**config.mk**
```make
export PLATFORM = asap7
export DESIGN_NAME = seq_pattern_driver
export DESIGN_NICKNAME = d
export VERILOG_FILES = /design/src/rtl/seq_pattern_driver.sv
export SDC_FILE = /design/constraint.sdc
export NUM_CORES = 1
export LEC_CHECK = 0
export ABC_AREA = 0
export BUFFER_PORTS_ARGS = -buffer_cell BUFx2_ASAP7_75t_R
export CORE_MARGIN = 1.5
export CORE_UTILIZATION = 45
export CORNER = BC
export CTS_CLUSTER_DIAMETER = 20
export CTS_CLUSTER_SIZE = 20
export DETAILED_ROUTE_END_ITERATION = 6
export GPL_ROUTABILITY_DRIVEN = 0
export MAX_ROUTING_LAYER = M5
export PLACE_DENSITY = 0.66
export SYNTH_ARGS = -nofsm -noshare
export SYNTH_HDL_FRONTEND = slang
export SYNTH_SLANG_ARGS = --single-unit
export TNS_END_PERCENT = 100
```
**constraint.sdc**
```tcl
# times in ps, capacitances in fF
create_clock -name clk -period 330 [get_ports clk]
set_clock_uncertainty 5 [all_clocks]
set_input_delay 33 -clock clk [delete_from_list [all_inputs] [get_ports clk]]
set_output_delay 33 -clock clk [all_outputs]
set_load 1 [all_outputs]
```
**src/rtl/seq_pattern_driver.sv**
```systemverilog
// Serial pattern driver for the two-bit sequence machine: shifts words out MSB-first on x_out,
// runs a cycle-exact model of the machine and counts response mismatches.
module seq_pattern_driver #(
  parameter int WIDTH = 8,
  parameter int CNT_W = 8
) (
  input  logic             clk,
  input  logic             rst_n,
  input  logic             in_valid,
  output logic             in_ready,
  input  logic [WIDTH-1:0] in_data,
  output logic             x_out,
  input  logic             z1_in,
  input  logic             z2_in,
  input  logic             err_clr,
  output logic             busy,
  output logic             done,
  output logic             err,
  output logic [CNT_W-1:0] err_count,
  output logic [1:0]       model_y
);

  localparam int CW = (WIDTH > 1) ? $clog2(WIDTH) : 1;

  typedef enum logic {IDLE, SHIFT} state_t;

  state_t           state_reg, state_next;
  logic [WIDTH-1:0] shift_reg, shift_next;
  logic [CW-1:0]    cnt_reg, cnt_next;
  logic             x_out_reg, x_out_next;
  logic             done_reg, done_next;
  logic             err_reg, err_next;
  logic [CNT_W-1:0] err_count_reg, err_count_next;
  logic [1:0]       model_y_reg, model_y_next;
  logic             mismatch;

  always_ff @(posedge clk or negedge rst_n) begin
    if (!rst_n) begin
      state_reg     <= IDLE;
      shift_reg     <= '0;
      cnt_reg       <= '0;
      x_out_reg     <= 1'b0;
      done_reg      <= 1'b0;
      err_reg       <= 1'b0;
      err_count_reg <= '0;
      model_y_reg   <= 2'b00;
    end else begin
      state_reg     <= state_next;
      shift_reg     <= shift_next;
      cnt_reg       <= cnt_next;
      x_out_reg     <= x_out_next;
      done_reg      <= done_next;
      err_reg       <= err_next;
      err_count_reg <= err_count_next;
      model_y_reg   <= model_y_next;
    end
  end

  always_comb begin
    state_next = state_reg;
    shift_next = shift_reg;
    cnt_next   = cnt_reg;
    x_out_next = x_out_reg;
    done_next  = 1'b0;
    in_ready   = 1'b0;
    busy       = 1'b0;
    case (state_reg)
      IDLE: begin
        in_ready   = 1'b1;
        x_out_next = 1'b0;
        if (in_valid) begin
          shift_next = in_data;
          x_out_next = in_data[WIDTH-1];
          cnt_next   = '0;
          state_next = SHIFT;
        end
      end
      SHIFT: begin
        busy       = 1'b1;
        // x_out_reg already holds the MSB, so the next bit out is one below it.
        shift_next = shift_reg << 1;
        x_out_next = shift_reg[WIDTH-2];
        cnt_next   = cnt_reg + 1'b1;
        if (cnt_reg == CW'(WIDTH-1)) begin
          state_next = IDLE;
          x_out_next = 1'b0;
          done_next  = 1'b1;
        end
      end
      default: state_next = IDLE;
    endcase
  end

  // The machine is clocked continuously, so the model also advances on idle cycles.
  always_comb begin
    model_y_next[1] = (x_out_reg & ~model_y_reg[1]) |
                      ((x_out_reg ^ model_y_reg[0]) & model_y_reg[1]);
    model_y_next[0] = ~model_y_reg[1] & (~x_out_reg | ~model_y_reg[0]);
  end

  always_comb begin
    mismatch = (state_reg == SHIFT) &&
               ((z1_in != (model_y_reg[1] & model_y_reg[0])) || (z2_in != ~x_out_reg));
    err_count_next = err_count_reg;
    err_next       = err_reg;
    if (err_clr) begin
      err_count_next = '0;
      err_next       = 1'b0;
    end else if (mismatch) begin
      err_next = 1'b1;
      if (err_count_reg != '1)
        err_count_next = err_count_reg + 1'b1;
    end
  end

  assign x_out     = x_out_reg;
  assign done      = done_reg;
  assign err       = err_reg;
  assign err_count = err_count_reg;
  assign model_y   = model_y_reg;

endmodule

```
==> results of run 1 <==
worst max-delay path: cells and delay by family, from the launching register on:
| kind | cells | cell delay [ps] |
|---|---|---|
| buf+inv | 2 | 79 |
| flops | 1 | 78 |
cells in the final DEF (no fill, tap or decap):
cell type / count
AOI21x1: 10
DFFASRHQNx1: 24
OR5x1: 3
AO31x2: 1
INVx1: 20
TIEHIx1: 24
AOI221x1: 1
XOR2x2: 1
AND3x1: 5
OA21x2: 5
XNOR2x2: 2
AND2x2: 1
OR3x1: 7
OA211x2: 11
OR4x1: 1
BUFx2: 34
NOR3x1: 2
AO32x1: 1
AO21x1: 3
OAI21x1: 8
BUFx8: 1
OA31x2: 1
NAND2x1: 8
NOR2x1: 5
logic make-up after synthesis:
kind of cell | after synthesis | share of synthesized area, %
other cells | 1 | 0.227
compound gates | 41 | 25.6
flops | 24 | 47.3
simple gates | 32 | 15.8
xor+xnor | 3 | 2.50
buf+inv | 28 | 8.56
power breakdown:
group          internal, mW  switching [mW]  leakage (nW)
Sequential            0.149          0.0548          2.65
Clock                0.0261          0.0337         0.283
Combinational         0.100          0.0903          6.99
worst paths after layout:
path,depth (start not counted),slack (ps),from,end
min in group asynchronous,2,9,rst_n,err_count[4]$_DFFE_PN0P_
worst max register to register,4,110,state_reg$_DFF_PN0_,err_count[5]$_DFFE_PN0P_
max in group asynchronous,2,292,rst_n,x_out$_DFF_PN0_
worst min register to register,1,32,shift_reg[5]$_DFFE_PN0P_,shift_reg[6]$_DFFE_PN0P_
worst min-delay path,2,7,in_data[0],shift_reg[0]$_DFFE_PN0P_
worst max-delay path,2,96,state_reg$_DFF_PN0_,busy
per-layer routing:
| layer | up-vias | wire length, um |
|---|---|---|
| M1 | 516 | - |
| M2 | 725 | 127 |
| M3 | 84 | 168 |
| M4 | 16 | 30 |
| M5 | 0 | 19 |
| M6 | 0 | 0 |
| M7 | - | 0 |
cell type report:
cell class	count	area, sq um
Fill cell	229	16.8
Sequential cell	24	9.10
Multi-Input combinational cell	76	8.46
Timing Repair Buffer	31	2.26
Tap cell	46	1.34
Tie cell	24	1.05
Inverter	20	0.875
Clock buffer	4	0.394
timing repair:
action,4_1_cts,5_1_grt
endpoints found under the setup margin,0,0
hold buffers,3,0
endpoints found under the hold margin,24,0
setup buffers,0,0
==> flow_summary.ini, run 1 <==
[timing]
tns_ps = 0
finalMaxSlewViolations = 0
relSlewSlack_pct = 74.8
whs_ps = 7.22
fmax_ghz = 4.27
setup_viol = 0
rsz0062_at_grt = no
worst_slew_pin_slew_ps = 80.7
period_minus_slack_ps = 234
fin_ws_ps = 95.6
hold_violations = 0
fin_crit_sh_pct = 71.0

[routing]
antenna_left = 0
drt-initial-drc-count = 19
wire_per_inst_um = 1.53
route.vias.total = 1341
vias_per_cell = 5.96
drcViolationCount = 0
wl_um = 345
firstDrtPassIters = 4

[yosys]
yosys.area.top_type = DFFASRHQNx1
yosys.area.top_type_share_pct = 47.3
yosysMostFrequentCell = DFFASRHQNx1
seq_area_frac_synth_pct = 47.3
async_reset_ff_share_pct = 100
yosys-top-cells-area = DFFASRHQNx1 (47%), OA211x2 (6.7%), AOI21x1 (6.1%)
ys_seq_elements = 24
syn_area_sq_um = 19.2
synth_cell_types = 25
yosysWarningCount = 1
synth_area_per_cell_sq_um = 0.149
synth_common_cells = DFFASRHQNx1 (24), INVx1 (20), OA211x2 (11)
synthFlopType = DFFASRHQNx1
synthCells = 129

[grt]
grt_pass1_wl_um = 561
m4_usage_pct = 1.73
grt_usage_pct = 6.37
m3_usage_pct = 9.11
grt-busiest-layer = M2
grt_pass1_vias = 1241
gr-total-overflow = 0
grt_max_degree = 25
grtUsagem2_pct = 11.0

[cts]
cts_tree = done
cts_made_buffers = 3
cts_root_buf = BUFx2
worstSkewPairLatency_ps = 37
cts_num_sinks = 24
path_clk_slew_ps = 31
htreeDepth = 1
cts_resized = 0
cts_max_path_buffers = 2

[placement]
dpl.cell_count = 218
port_buffers = 28
postPlaceCellArea_sq_um = 22.9
detailed_place_hpwl_um = 269
post-place-ws_ps = 111

[critical_path]
required_ps = 292
cp_slowest_cell = DFFASRHQNx1
cp_cell_sequence = INVx1, BUFx2
arrival_ps = 196
cpPeakStageDelay_ps = 78
path_class = flip-flop to output pin
crit_path_start_kind = flip-flop
critPathMaxFanout = 16
crit_path_end_kind = output pin

[outcome]
status = completed

[cells_and_area]
diodes = 0
largest_reg_flops = 8
finalNetCount = 194
post-route-cell-area_sq_um = 23.5
fin_cells = 225
final_layout_size_suffix_gt1_share_pct = 31.8
fin_util_pct = 58.3
area_growth_pct = 22.0

[floorplanning]
dieArea_sq_um = 91.0
core_sq_um = 40.2
die_h_um = 9.54
dieWidth_um = 9.54
initial_core_util_pct = 47.8
std_cell_rows = 23
io_pins = 29

[pwr]
powerDensity_nw_per_um2 = 19300
vdd_drop_max_mv = 5.87
cellLeakagePower_nw = 9.92
total_power_mw = 0.454

[run]
cap_viol_max_count = 0

[worst_hold_path]
hp-class = primary input to flip-flop
Power figures use the tool's default switching activity.
==> run 2, diff against run 1 <==
--- a/config.mk
+++ b/config.mk
@@ -5,7 +5,7 @@
 export SDC_FILE = /design/constraint.sdc
 export NUM_CORES = 1
 export LEC_CHECK = 0
-export ABC_AREA = 0
+export ABC_AREA = 1
 export BUFFER_PORTS_ARGS = -buffer_cell BUFx2_ASAP7_75t_R
 export CORE_MARGIN = 1.5
 export CORE_UTILIZATION = 45
==> constraint.sdc (replaced) <==
# times in ps, capacitances in fF
create_clock -name clk -period 230 [get_ports clk]
set_clock_uncertainty 5 [all_clocks]
set_input_delay 23 -clock clk [delete_from_list [all_inputs] [get_ports clk]]
set_output_delay 23 -clock clk [all_outputs]
set_load 1 [all_outputs]
==> run 2 against run 1 <==
Compared with the run above: combinational power is 57% higher; final area is 11% higher; first-iteration DRC count is 5.3% lower; non-clock buffer count is 11 higher; clock-buffer cell count is 1 lower; worst setup slack worse by 50 ps; die area is 4.9% higher; sequential share of layout area is 3.9 points lower.
==> flow_summary.ini, run 2 <==
[routing]
drt-initial-drc-count = 18
antenna_left = 0
route.vias.total = 1396
vias_per_cell = 5.52
drcViolationCount = 0
firstDrtPassIters = 3
wire_per_inst_um = 1.47
wl_um = 372

[yosys]
synth_cell_types = 26
synth_common_cells = DFFASRHQNx1 (24), INVx1 (21), NAND2x1 (15)
synthFlopType = DFFASRHQNx1
yosys-top-cells-area = DFFASRHQNx1 (44%), NAND2x1 (6.4%), NOR2x1 (5.5%)
syn_area_sq_um = 20.6
yosys.area.top_type = DFFASRHQNx1
async_reset_ff_share_pct = 100
synth_area_per_cell_sq_um = 0.148
ys_seq_elements = 24
yosys.area.top_type_share_pct = 44.1
yosysWarningCount = 1
yosysMostFrequentCell = DFFASRHQNx1
seq_area_frac_synth_pct = 44.1
synthCells = 139

[cts]
cts_num_sinks = 24
cts_root_buf = BUFx2
worstSkewPairLatency_ps = 38
path_clk_slew_ps = 33
cts_resized = 0
cts_max_path_buffers = 2
htreeDepth = 1
cts_tree = done
cts_made_buffers = 3

[cells_and_area]
final_layout_size_suffix_gt1_share_pct = 36.1
largest_reg_flops = 8
n_fill_cell = 260
fin_util_pct = 59.6
finalNetCount = 220
multi_input_area_sq_um = 9.70
final_common_cell = BUFx2
diodes = 0
layout_common_cells = BUFx2 (44), DFFASRHQNx1 (24), TIEHIx1 (24)
seq_area_sq_um = 9.10
post-route-cell-area_sq_um = 26.1
area_growth_pct = 26.5

[timing]
fin_crit_sh_pct = 80.1
hold_violations = 0
relSlewSlack_pct = 82.2
rsz0062_at_grt = no
period_minus_slack_ps = 184
fmax_ghz = 5.43
setup_viol = 0
tns_ps = 0
finalMaxSlewViolations = 0
worst_slew_pin_slew_ps = 57.1

[pwr]
powerDensity_nw_per_um2 = 24100
cellLeakagePower_nw = 12.0
total_power_mw = 0.629
vdd_drop_max_mv = 4.95

[floorplanning]
std_cell_rows = 24
core_sq_um = 43.7
die_h_um = 9.77
dieWidth_um = 9.77
io_pins = 29
dieArea_sq_um = 95.4
initial_core_util_pct = 47.1

[critical_path]
arrival_ps = 204
path_class = flip-flop to flip-flop
critPathMaxFanout = 6
required_ps = 249
crit_path_start_kind = flip-flop
crit_path_end_kind = flip-flop

[placement]
postPlaceCellArea_sq_um = 24.8
detailed_place_hpwl_um = 285
port_buffers = 28

[grt]
grt_pass1_wl_um = 621
grt_usage_pct = 6.38
gr-total-overflow = 0
grt_pass1_vias = 1337
grt_max_degree = 18

[run]
cap_viol_max_count = 0

[outcome]
status = completed

[worst_hold_path]
hp-class = primary input to flip-flop
==> run 2: cell types whose count changed in the layout (fill, tap and decap cells not counted), moves of 5 or more <==
cell	change
OA211x2	-10
AO22x1	+7
XOR2x2	+5
BUFx2	+10
NOR2x1	+8
NAND2x2	+5
NAND2x1	+7
OR3x1	-7
==> run 2: what timing repair did <==
item | CTS | global route
hold buffers | 7 | 6
endpoints found under the hold margin | 31 | 6
setup buffers | 0 | 0
==> run 2: where the power goes <==
| group | total, mW | switching, mW | leakage (nW) | internal (mW) |
|---|---|---|---|---|
| logic | 0.299 | 0.162 | 9.25 | 0.137 |
| clock network | 0.0726 | 0.0521 | 0.179 | 0.0205 |
| registers | 0.257 | 0.0537 | 2.60 | 0.203 |
| total | 0.629 | 0.268 | 12.0 | 0.361 |
==> run 2: worst paths after layout <==
path | from | to | slack (ps) | cells past startpoint
hold reg to reg | cnt_reg[2]$_DFFE_PN0P_ | cnt_reg[2]$_DFFE_PN0P_ | 39 | 1
max in group asynchronous | rst_n | shift_reg[1]$_DFFE_PN0P_ | 169 | 4
setup reg to reg | err_count[0]$_DFFE_PN0P_ | err_count[1]$_DFFE_PN0P_ | 46 | 6
hold / removal | in_data[4] | shift_reg[4]$_DFFE_PN0P_ | 2 | 3
min in group asynchronous | rst_n | model_y[1]$_DFF_PN0_ | 5 | 3
setup / recovery | err_count[0]$_DFFE_PN0P_ | err_count[1]$_DFFE_PN0P_ | 46 | 6
==> run 2: worst max-delay path: stages (launching register included) <==
cell and delay [ps]:
DFFASRHQNx1 53, NOR2x2 19, NAND2x2 19, NOR3x2 23
OAI21x1 25, NAND2x1 14, NAND2x2 11
==> run 2: per-layer routing <==
layer | track usage [%] | vias to the layer above | routed length [um]
M2 | 11.8 | 777 | 155
M6 | - | 0 | 0
M5 | 1.98 | 0 | 14
M7 | - | - | 0
M1 | - | 542 | -
M3 | 8.62 | 62 | 173
M4 | 1.71 | 15 | 29
==> run 2: cells by family after synthesis <==
family	count (synthesis)	share of synthesized area (%)
buffers and inverters	29	8.63
DFF	24	44.1
and+or+nand+nor	42	21.6
xor gates and xnor gates	7	5.52
other	1	0.212
AOI/OAI and AO/OA	36	19.9
==> run 2: final cells by class <==
class	count	area share, %
Sequential cell	24	34.9
Timing Repair Buffer	42	11.8
Clock buffer	3	0.838
Tie cell	24	4.02
Multi-Input combinational cell	85	37.2
Inverter	26	5.65
Tap cell	48	5.37
Clock inverter	1	0.279
==> run 2: metrics by stage <==
stage          cells  hold slack [ps]  setup slack (ps)
3_5_place_dp     236             32.3              52.5
5_1_grt          253             1.03              39.3
2_1_floorplan    162             1.10              61.8
4_1_cts          247            0.531              46.7
6_report         253             2.19              45.7
3_3_place_gp     236             31.7              55.9
==> run 3, diff against run 2 <==
--- a/config.mk
+++ b/config.mk
@@ -5,7 +5,7 @@
 export SDC_FILE = /design/constraint.sdc
 export NUM_CORES = 1
 export LEC_CHECK = 0
-export ABC_AREA = 1
+export ABC_AREA = 0
 export BUFFER_PORTS_ARGS = -buffer_cell BUFx2_ASAP7_75t_R
 export CORE_MARGIN = 1.5
 export CORE_UTILIZATION = 45
@@ -15,7 +15,7 @@
 export DETAILED_ROUTE_END_ITERATION = 6
 export GPL_ROUTABILITY_DRIVEN = 0
 export MAX_ROUTING_LAYER = M5
-export PLACE_DENSITY = 0.66
+export PLACE_DENSITY = 0.69
 export SYNTH_ARGS = -nofsm -noshare
 export SYNTH_HDL_FRONTEND = slang
 export SYNTH_SLANG_ARGS = --single-unit
==> constraint.sdc (replaced) <==
# times in ps, capacitances in fF
create_clock -name clk -period 160 [get_ports clk]
set_clock_uncertainty 5 [all_clocks]
set_input_delay 16 -clock clk [delete_from_list [all_inputs] [get_ports clk]]
set_output_delay 16 -clock clk [all_outputs]
set_load 1 [all_outputs]
==> run 3 against run 2 <==
Compared with the run above: the flow now finishes with violations (negative setup slack); worst setup slack lost 57 ps; non-clock buffer count grew 24; sequential share of layout area shrank 0.82 points; fmax grew 7.8%; clock-buffer cell count grew 1; critical endpoint is now err_count[4]$_DFFE_PN0P_; critical path depth shrank 1.
==> flow_summary.ini, run 3 (synthesis results as in run 1) <==
[cts]
path_clk_slew_ps = 30
cts_num_sinks = 24
cts_max_path_buffers = 2
worstSkewPairLatency_ps = 36
cts_made_buffers = 3
htreeDepth = 1
cts_root_buf = BUFx2
cts_tree = done

[grt]
grt_max_degree = 25
grt_pass1_vias = 1511
grt_pass1_wl_um = 636
grt_usage_pct = 7.06
gr-total-overflow = 0

[placement]
detailed_place_hpwl_um = 292
dpl.cell_count = 239
port_buffers = 28

[timing]
finalMaxSlewViolations = 0
fin_ws_ps = -11.0
relSlewSlack_pct = 75.4
period_minus_slack_ps = 171
setup_viol = 7
rsz0062_at_grt = yes
tns_ps = -44.1
worst_slew_pin_slew_ps = 78.6
fin_crit_sh_pct = 107
fmax_ghz = 5.85
hold_violations = 0

[critical_path]
required_ps = 178
arrival_ps = 189
rrSetupSlack_ps = -11
r2r_cells = 5
crit_path_end_kind = flip-flop
path_class = flip-flop to flip-flop
crit_path_start_kind = flip-flop
critPathMaxFanout = 8

[cells_and_area]
n_fill_cell = 225
largest_reg_flops = 8
area_growth_pct = 38.8
diodes = 0
final_layout_size_suffix_gt1_share_pct = 43.5
finalNetCount = 229
fin_cells = 260
final_common_cell = BUFx2
layout_common_cells = BUFx2 (42), DFFASRHQNx1 (24), TIEHIx1 (24)

[pwr]
p_clk_share_pct = 11.4
switching_share_pct = 36.8
p_seq_share_pct = 34.6
cellLeakagePower_nw = 13.4
total_power_mw = 1.08
powerDensity_nw_per_um2 = 40600
p_comb_share_pct = 54.0
p_switching_mw = 0.399
vdd_drop_max_mv = 14.4
p_int_mw = 0.685

[run]
cap_viol_max_count = 0

[outcome]
status = finished with violations
violations = negative setup slack

[floorplanning]
die_h_um = 9.54
dieWidth_um = 9.54
std_cell_rows = 23
core_sq_um = 40.2
dieArea_sq_um = 91.0
io_pins = 29
initial_core_util_pct = 47.8

[routing]
antenna_left = 0
drt-initial-drc-count = 17
wl_um = 380
drcViolationCount = 0
firstDrtPassIters = 3
vias_per_cell = 5.77
route.vias.total = 1501
wire_per_inst_um = 1.46

[worst_hold_path]
hp-class = primary input to flip-flop
holdPathStages = 4
[run 3: power by group through the flow]
stage	clock [mW]	combinational, mW	sequential (mW)
after floorplan	0	0.380	0.386
after global placement	0	0.530	0.381
after detailed placement	0	0.537	0.384
after CTS	0.126	0.561	0.375
after global routing	0.131	0.613	0.380
final	0.124	0.586	0.375
[run 3: layer usage]
metal	GRT usage [%]	up-vias	routed length [um]
M1	-	586	-
M2	11.2	823	145
M3	11.7	77	193
M4	1.28	15	24
M5	2.08	0	17
M6	-	0	0
M7	-	-	0
[run 3: timing repair]
action	in CTS	in global routing
endpoints found under the hold margin	33	0
resized for setup	0	4
hold buffers	12	0
setup buffers	3	2
pin swaps	8	4
setup endpoints to repair	8	10
[run 3: final timing paths]
path | startpoint | to
max | model_y[0]$_DFF_PN0_ | err_count[4]$_DFFE_PN0P_
min | in_data[2] | shift_reg[2]$_DFFE_PN0P_
max reg2reg | model_y[0]$_DFF_PN0_ | err_count[4]$_DFFE_PN0P_
min reg2reg | shift_reg[3]$_DFFE_PN0P_ | shift_reg[4]$_DFFE_PN0P_
max in group asynchronous | rst_n | model_y[1]$_DFF_PN0_
min in group asynchronous | rst_n | err_count[2]$_DFFE_PN0P_
[run 3: final cells by class]
type / count / area (sq um) / area share (%)
Tie cell: 24 / 1.05 / 3.93
Multi-Input combinational cell: 76 / 8.51 / 31.9
Inverter: 20 / 0.875 / 3.28
Clock buffer: 4 / 0.394 / 1.47
Sequential cell: 24 / 9.10 / 34.1
Timing Repair Buffer: 66 / 5.44 / 20.4
Tap cell: 46 / 1.34 / 5.02
[run 3: critical path, cell delays in order (launching register included)]
cell         delay, ps
DFFASRHQNx1         56
OR3x1               27
AO31x2              18
BUFx6f              17
OR3x1               23
AOI221x1            11
[run 3: per-stage QoR]
stage	hold slack (ps)	setup slack, ps	instance area (sq um)	utilization (%)
floorplan	-5.90	-13.7	20.3	-
global placement	21.1	-3.08	24.9	61.8
global route	0.0273	-13.6	26.7	66.4
CTS	0.0243	-9.36	26.4	65.6
finish	0.755	-11.0	26.7	66.4
detailed placement	21.8	-5.32	24.9	61.8
